===== src/rtl/frame_tracker_pkg.sv =====
// Shared types and defaults for the per-frame min/max tracker.
package frame_tracker_pkg;

    localparam int DEF_WIDTH     = 4;
    localparam int DEF_FRAME_LEN = 8;

    typedef enum logic [1:0] {
        IDLE  = 2'd0,
        ACCUM = 2'd1,
        HOLD  = 2'd2
    } state_e;

    // Width of a counter that must be able to hold the value frame_len.
    function automatic int cnt_width(input int frame_len);
        return (frame_len < 1) ? 1 : $clog2(frame_len + 1);
    endfunction

endpackage


===== src/rtl/magnitude_comparator.sv =====
// Unsigned magnitude comparator: exactly one of eq/gt/lt is set for a against b.
module magnitude_comparator #(
    parameter int WIDTH = 4
) (
    input  logic [WIDTH-1:0] a,
    input  logic [WIDTH-1:0] b,
    output logic             eq,
    output logic             gt,
    output logic             lt
);

    assign eq = (a == b);
    assign gt = (a > b);
    assign lt = (a < b);

endmodule


===== src/rtl/frame_min_max_tracker.sv =====
// Groups a valid/ready sample stream into frames and reports each frame's min/max.
//
// state | meaning
// ------+---------------------------------------------------------
// IDLE  | waiting for the first sample of a frame
// ACCUM | frame in progress, min/max tracking the samples so far
// HOLD  | frame complete, result presented until the consumer takes it
module frame_min_max_tracker
    import frame_tracker_pkg::*;
#(
    parameter int WIDTH     = DEF_WIDTH,
    parameter int FRAME_LEN = DEF_FRAME_LEN
) (
    input  logic             clk,
    input  logic             rst,
    input  logic             in_valid,
    output logic             in_ready,
    input  logic [WIDTH-1:0] in_data,
    output logic             out_valid,
    input  logic             out_ready,
    output logic [WIDTH-1:0] out_min,
    output logic [WIDTH-1:0] out_max,
    output logic             out_all_eq
);

    localparam int                CNT_W    = cnt_width(FRAME_LEN);
    localparam logic [CNT_W-1:0]  LAST_CNT = CNT_W'(FRAME_LEN - 1);

    state_e            state_q, state_d;
    logic [CNT_W-1:0]  count_q, count_d;
    logic [WIDTH-1:0]  min_q, min_d;
    logic [WIDTH-1:0]  max_q, max_d;
    logic              out_valid_q, out_valid_d;

    logic min_eq, min_gt, min_lt;
    logic max_eq, max_gt, max_lt;
    logic ext_eq, ext_gt, ext_lt;
    logic unused_cmp;

    magnitude_comparator #(.WIDTH(WIDTH)) u_cmp_min (
        .a  (in_data),
        .b  (min_q),
        .eq (min_eq),
        .gt (min_gt),
        .lt (min_lt)
    );

    magnitude_comparator #(.WIDTH(WIDTH)) u_cmp_max (
        .a  (in_data),
        .b  (max_q),
        .eq (max_eq),
        .gt (max_gt),
        .lt (max_lt)
    );

    magnitude_comparator #(.WIDTH(WIDTH)) u_cmp_ext (
        .a  (min_q),
        .b  (max_q),
        .eq (ext_eq),
        .gt (ext_gt),
        .lt (ext_lt)
    );

    // Ties leave an extreme untouched, so only the strict outputs steer updates.
    assign unused_cmp = ^{min_eq, min_gt, max_eq, max_lt, ext_gt, ext_lt};

    always_comb begin
        state_d     = state_q;
        count_d     = count_q;
        min_d       = min_q;
        max_d       = max_q;
        out_valid_d = out_valid_q;
        case (state_q)
            IDLE: begin
                if (in_valid) begin
                    min_d = in_data;
                    max_d = in_data;
                    if (FRAME_LEN == 1) begin
                        state_d     = HOLD;
                        count_d     = '0;
                        out_valid_d = 1'b1;
                    end else begin
                        state_d = ACCUM;
                        count_d = CNT_W'(1);
                    end
                end
            end
            ACCUM: begin
                if (in_valid) begin
                    if (min_lt) min_d = in_data;
                    if (max_gt) max_d = in_data;
                    if (count_q == LAST_CNT) begin
                        state_d     = HOLD;
                        count_d     = '0;
                        out_valid_d = 1'b1;
                    end else begin
                        count_d = count_q + CNT_W'(1);
                    end
                end
            end
            HOLD: begin
                if (out_ready) begin
                    state_d     = IDLE;
                    out_valid_d = 1'b0;
                end
            end
            default: begin
                state_d     = IDLE;
                count_d     = '0;
                out_valid_d = 1'b0;
            end
        endcase
    end

    always_ff @(posedge clk or posedge rst) begin
        if (rst) begin
            state_q     <= IDLE;
            count_q     <= '0;
            min_q       <= '0;
            max_q       <= '0;
            out_valid_q <= 1'b0;
        end else begin
            state_q     <= state_d;
            count_q     <= count_d;
            min_q       <= min_d;
            max_q       <= max_d;
            out_valid_q <= out_valid_d;
        end
    end

    assign in_ready   = (state_q != HOLD);
    assign out_valid  = out_valid_q;
    assign out_min    = min_q;
    assign out_max    = max_q;
    assign out_all_eq = ext_eq;

endmodule


===== config.mk =====
export PLATFORM = ihp-sg13g2
export DESIGN_NAME = frame_min_max_tracker
export DESIGN_NICKNAME = d
export VERILOG_FILES = /design/src/rtl/frame_tracker_pkg.sv /design/src/rtl/magnitude_comparator.sv /design/src/rtl/frame_min_max_tracker.sv
export SDC_FILE = /design/constraint.sdc
export NUM_CORES = 1
export LEC_CHECK = 0
export ABC_AREA = 1
export ABC_CLOCK_PERIOD_IN_PS = 800
export BUFFER_PORTS_ARGS = -buffer_cell sg13g2_buf_1
export CAP_MARGIN = 40
export CORE_AREA = 17 17 80 83
export CTS_BUF_LIST = sg13g2_buf_4
export CTS_CLUSTER_SIZE = 6
export DETAILED_ROUTE_END_ITERATION = 8
export DIE_AREA = 0 0 97 100
export HOLD_SLACK_MARGIN = 0.08
export PLACE_DENSITY = 0.73
export SLEW_MARGIN = 30
export SYNTH_ARGS = -nofsm -noshare
export SYNTH_HDL_FRONTEND = slang
export SYNTH_SLANG_ARGS = --single-unit

===== constraint.sdc =====
create_clock -name clk -period 0.8 [get_ports clk]
set_input_delay 0.08 -clock clk [delete_from_list [all_inputs] [get_ports clk]]
set_output_delay 0.08 -clock clk [all_outputs]
set_load 0.05 [all_outputs]

==> results of run 1 <==
## repair_timing
item | CTS | global route
hold endpoints to repair | 1 | 0
resized for setup | 12 | 18
hold buffers | 1 | 0
setup buffers | 16 | 5
pin swaps | 7 | 9
endpoints found under the setup margin | 8 | 17
## cells in the final DEF (no fill, tap or decap)
cell and count:
a21o_1 1, a21oi_1 2, a21oi_2 2, a22oi_1 2
buf_1 42, buf_2 8, buf_4 6, buf_8 4
dfrbpq_1 4, dfrbpq_2 11, dlygate4sd3_1 1, inv_1 16
inv_2 2, inv_4 2, nand2_1 18, nand2_2 18
nand2b_1 1, nand3_1 8, nand4_1 2, nor2_1 2
nor2_2 6, nor2b_1 3, nor2b_2 2, nor4_2 1
o21ai_1 7, xor2_1 4
## sequential cells by signal (all words and copies together) (netlist names)
register,flops
out_valid,1
out_min,4
out_max,4
state_q,2
count_q,4
## cell type report
class / instances / area, sq um
clock inverter: 3 / 16.3
timing repair buffer: 56 / 503
inverter: 17 / 107
fill: 223 / 1530
sequential: 15 / 755
multi-input combinational: 79 / 787
clock buffer: 5 / 72.6
## cells by family (layout without fill, tap and decap cells)
kind of cell           count (synthesis)  after routing  share of synthesized area [%]
AND/OR/NAND/NOR                       61             61                           33.3
buffers and inverters                 18             81                           7.22
XOR/XNOR                               4              4                           3.73
AO/OA/AOI/OAI                         14             14                           8.61
flip-flops                            15             15                           47.2
## routing by layer
layer | wire length (um) | part of all wire, % | global-route usage (%)
Metal2 | 2050 | 58 | 15.1
Metal4 | 162 | 4.6 | 0.213
Metal3 | 1340 | 38 | 7.29
Metal5 | 0 | 0 | 0
## final timing paths
path                                          end  slack [ps]  depth (start not counted)
max reg2reg                out_max[0]$_DFFE_PP0P_        -110                         11
max                                    out_all_eq        -150                          4
min in group asynchronous  state_q[0]$_DFFE_PP0P_         280                          2
min                        out_max[3]$_DFFE_PP0P_         110                          3
min reg2reg                count_q[3]$_DFFE_PP0P_         300                          2
max in group asynchronous  out_max[2]$_DFFE_PP0P_         320                          3
## power groups by stage
stage	registers, uW	clock network, uW	logic, uW
after floorplan	2060	0	835
after global placement	1700	0	1640
after detailed placement	1700	0	1690
after CTS	1700	457	1920
after global routing	1740	496	2300
final	1710	447	2130
## critical path, stage by stage (launching register included)
cell,delay (ps)
dfrbpq_2,190
buf_8,80
xor2_1,100
nor4_2,190
buf_8,140
## metrics by stage
step	TNS, ps	utilization (%)	area (sq um)	std cells	hold WS [ps]
after floorplan	-349	-	1600	112	163
after global placement	-27.3	49.7	1870	147	246
after detailed placement	-113	49.7	1870	147	246
after CTS	-412	57.0	2150	172	115
after global routing	-1550	59.4	2240	175	134
final	-727	59.4	2240	175	115
==> impl_metrics.json, run 1 <==
{
  "status": "finished, violations left",
  "violations": "negative setup slack",
  "rows": 16,
  "overflow": 0,
  "initial_utilization_pct": 41.3,
  "maxCapViolCount": 0,
  "cp-end-kind": "output port",
  "seqPwrFrac_pct": 39.9,
  "numPortBuffers": 18,
  "ant_nets": 0,
  "clockBufferDepth": 2,
  "place.gp.congestion": 0.475,
  "timing.final.crit_share_pct": 119,
  "cts-root-buf": "buf_4",
  "syn_inst": 112,
  "post-dp-hpwl_um": 2300,
  "worst_pin_slew_ps": 230,
  "antenna_found_initial": 0,
  "grt_max_degree": 9,
  "powerDensity_nw_per_um2": 1910,
  "arrival_ps": 870,
  "synth_area_per_cell_sq_um": 13.9,
  "grt_pass1_vias": 893,
  "syn2layout_area_growth_pct": 43.8,
  "tap_cells": 0,
  "final_nets": 182,
  "via_per_inst": 5.13,
  "synth_common_cells": "nand2_1 (28), inv_1 (16), dfrbpq_1 (15)",
  "netlist_area_sq_um": 1560,
  "rsz0062_at_grt": "yes",
  "worst_slack_ps": -149,
  "swShare_pct": 38.5,
  "synth.yosys.warnings": 1,
  "start_kind": "register",
  "fmax_mhz": 1050,
  "io_pins": 19,
  "grt_pass1_wl_um": 5410,
  "yosysMostFrequentCell": "nand2_1",
  "die_w_um": 97,
  "cp-startpoint": "out_max[1]$_DFFE_PP0P_",
  "dp_slack_ps": -28.0,
  "ir_drop_mv": 20.9,
  "worstSetupPathType": "reg -> out",
  "synth_area_leaders": "dfrbpq_1 (47%), nand2_1 (13%), inv_1 (5.6%), nand2_2 (5.6%), nand3_1 (4.7%)",
  "worstSkewPairLatency_ps": 190,
  "p_sw_uw": 1650,
  "n_antenna_cell": 0,
  "dieArea_sq_um": 9700,
  "num_vias": 898,
  "max_slew_margin_pct": 90.8,
  "path_clk_slew_ps": 40,
  "min_period_ps": 949,
  "dieHeight_um": 100,
  "power_frac_clock_pct": 10.4,
  "cts-buffers-inserted": 5,
  "hold_violations": 0,
  "yosysUniqueCellTypes": 19,
  "netlist.area_leader.share_pct": 47.2,
  "synth-seq-cells": 15,
  "comb_power_share_pct": 49.6,
  "coreArea_sq_um": 3770,
  "grt_usage_pct": 5.35,
  "cts.sinks": 15,
  "drv_slew": 0,
  "total_power_uw": 4280,
  "drive_gt1_share_pct": 35.4,
  "post_drt_wl_per_cell_um": 20.3,
  "firstDrtPassIters": 4,
  "critPathMaxFanout": 3,
  "drt_iter0_drc": 72,
  "setup_viol": 14,
  "synth_top_cell_by_area": "dfrbpq_1",
  "htree_levels": 2,
  "totalWireLength_um": 3550,
  "drv_fanout": 0,
  "finalClockSkew_ps": 9.05,
  "p_int_uw": 2630,
  "rr_startpoint": "out_max[1]$_DFFE_PP0P_",
  "power.leakage_uw": 0.108,
  "cp.required_ps": 720,
  "synthesis.nets": 120,
  "hp-start": "in_data[3]",
  "seq_area_frac_synth_pct": 47.2,
  "yosys_most_used_dff": "dfrbpq_1",
  "drc_errors": 0,
  "cts_tree": "done",
  "hp-class": "in -> reg"
}
Note: power is estimated with default switching activity, not from simulation.
==> inputs of run 2 (changes only) <==
--- a/config.mk
+++ b/config.mk
@@ -9,14 +9,18 @@
 export ABC_CLOCK_PERIOD_IN_PS = 800
 export BUFFER_PORTS_ARGS = -buffer_cell sg13g2_buf_1
 export CAP_MARGIN = 40
-export CORE_AREA = 17 17 80 83
+export CELL_PAD_IN_SITES_DETAIL_PLACEMENT = 0
+export CELL_PAD_IN_SITES_GLOBAL_PLACEMENT = 1
+export CORE_MARGIN = 17
+export CORE_UTILIZATION = 39
 export CTS_BUF_LIST = sg13g2_buf_4
 export CTS_CLUSTER_SIZE = 6
 export DETAILED_ROUTE_END_ITERATION = 8
-export DIE_AREA = 0 0 97 100
 export HOLD_SLACK_MARGIN = 0.08
-export PLACE_DENSITY = 0.73
+export PLACE_DENSITY = 0.88
+export RECOVER_POWER = 100
 export SLEW_MARGIN = 30
 export SYNTH_ARGS = -nofsm -noshare
 export SYNTH_HDL_FRONTEND = slang
 export SYNTH_SLANG_ARGS = --single-unit
+export TNS_END_PERCENT = 10
==> run 2 against run 1 <==
Net effect:
- the run still ends with negative setup slack unresolved
- first-iteration DRC count fell by 13%
- sequential power hardly changed
- via count is 10% lower
- critical path depth unchanged
==> impl_metrics.json, run 2 (same netlist as run 1, synthesis figures left out) <==
{
  "via_per_inst": 5.04,
  "io_pins": 19,
  "tns_ps": -326,
  "overflow": 0,
  "syn2layout_area_growth_pct": 33.3,
  "regArea_sq_um": 748,
  "fmax_mhz": 1060,
  "numPortBuffers": 18,
  "drv_slew": 0,
  "rsz0062_at_grt": "yes",
  "n_antenna_cell": 0,
  "start_kind": "register",
  "powerDensity_nw_per_um2": 1940,
  "fin_hold_ws_ps": 117,
  "cts-root-buf": "buf_4",
  "nFillCells": 239,
  "post-dp-hpwl_um": 2350,
  "tap_cells": 0,
  "drive_gt1_share_pct": 26.9,
  "dp_slack_ps": -55.6,
  "die_w_um": 97.2,
  "worstSetupPathType": "reg -> out",
  "num_vias": 806,
  "cts-buffers-inserted": 5,
  "drt_iter0_drc": 63,
  "r2r-end": "out_valid$_DFFE_PP0P_",
  "grt_pass1_wl_um": 5000,
  "clockBufferDepth": 2,
  "dieHeight_um": 97.2,
  "grt_usage_pct": 5.08,
  "maxCapViolCount": 0,
  "dieArea_sq_um": 9450,
  "min_period_ps": 945,
  "antenna_found_initial": 0,
  "coreArea_sq_um": 3800,
  "critPathMaxFanout": 3,
  "setup_viol": 13,
  "drc_errors": 0,
  "cts.sinks": 15,
  "firstDrtPassIters": 4,
  "htree_levels": 2,
  "cp-end-kind": "output port",
  "cp.required_ps": 720,
  "status": "finished, violations left",
  "hp-class": "in -> reg",
  "post_drt_wl_per_cell_um": 18.9,
  "drv_fanout": 0,
  "min_path_cells": 3,
  "cp-startpoint": "out_max[2]$_DFFE_PP0P_",
  "cts_tree": "done",
  "finalClockSkew_ps": 3.40,
  "worst_pin_slew_ps": 246,
  "worst_slack_ps": -145,
  "worstSkewPairLatency_ps": 190,
  "rr_startpoint": "state_q[1]$_DFFE_PP0P_",
  "layout.cells.most_common_list": "buf_1 (29), nand2_1 (24), inv_1 (17), nand2_2 (12)",
  "arrival_ps": 860,
  "rows": 16,
  "path_clk_slew_ps": 40,
  "cp-endpoint": "out_all_eq",
  "final_nets": 167,
  "totalWireLength_um": 3020,
  "grt_max_degree": 9,
  "reg2regPathDepth": 7,
  "final_common_cell": "buf_1",
  "ir_drop_mv": 14.6,
  "hold_violations": 0,
  "place.gp.congestion": 0.481,
  "power.leakage_uw": 0.117,
  "reg2reg_slack_ps": -40,
  "max_slew_margin_pct": 90.2,
  "timing.final.crit_share_pct": 118,
  "ant_nets": 0,
  "grt_pass1_vias": 853,
  "multiInputGateArea_sq_um": 740,
  "violations": "negative setup slack",
  "initial_utilization_pct": 41.0
}
run 2: stage by stage:
stage | std cells | util, % | cell area (sq um) | power (uW)
after global placement | 148 | 49.0 | 1860 | 3310
after floorplan | 112 | - | 1580 | 2860
final | 160 | 54.6 | 2080 | 4030
after CTS | 158 | 52.9 | 2010 | 3900
after detailed placement | 148 | 49.0 | 1860 | 3360
after global routing | 160 | 54.6 | 2080 | 4290
run 2: power by group:
| group | total, uW | internal, uW | switching [uW] |
|---|---|---|---|
| clock | 433 | 240 | 193 |
| sequential | 1690 | 1510 | 187 |
| combinational | 1900 | 793 | 1110 |
run 2: repair_timing:
item,in CTS,in global routing
endpoints found under the setup margin,14,18
gates resized for setup,10,13
setup buffers,1,2
endpoints found under the hold margin,1,0
pin swaps,2,3
hold buffers,1,0
run 2: metal layers:
metal / vias up / track usage [%] / part of all wire (%) / wire [um]
Metal3: 21 / 7.15 / 40 / 1220
Metal5: - / 0 / 0 / 0
Metal2: 322 / 14.1 / 56 / 1690
Metal1: 463 / - / - / -
Metal4: 0 / 0 / 3.5 / 105
run 2: worst min-delay path by stage:
stage,slack (ps),to,start
floorplan,160,state_q[1]$_DFFE_PP0P_,out_ready
global placement,240,state_q[1]$_DFFE_PP0P_,out_ready
detailed placement,260,state_q[1]$_DFFE_PP0P_,out_ready
CTS,110,out_min[3]$_DFFE_PP0P_,in_data[3]
global route,130,out_max[3]$_DFFE_PP0P_,in_data[3]
finish,120,out_max[3]$_DFFE_PP0P_,in_data[3]
run 2: cell type report:
type / count / share of cell area, %
flip-flops and latches: 15 / 36.0
inverters: 17 / 4.89
clock inverters: 3 / 0.786
multi-input cells: 79 / 35.6
repair buffers: 41 / 19.2
clock buffers: 5 / 3.49
run 2: critical path: stages, from the launching register on:
cell	delay, ps
dfrbpq_2	190
buf_8	80
xor2_1	100
nor4_2	170
buf_8	130
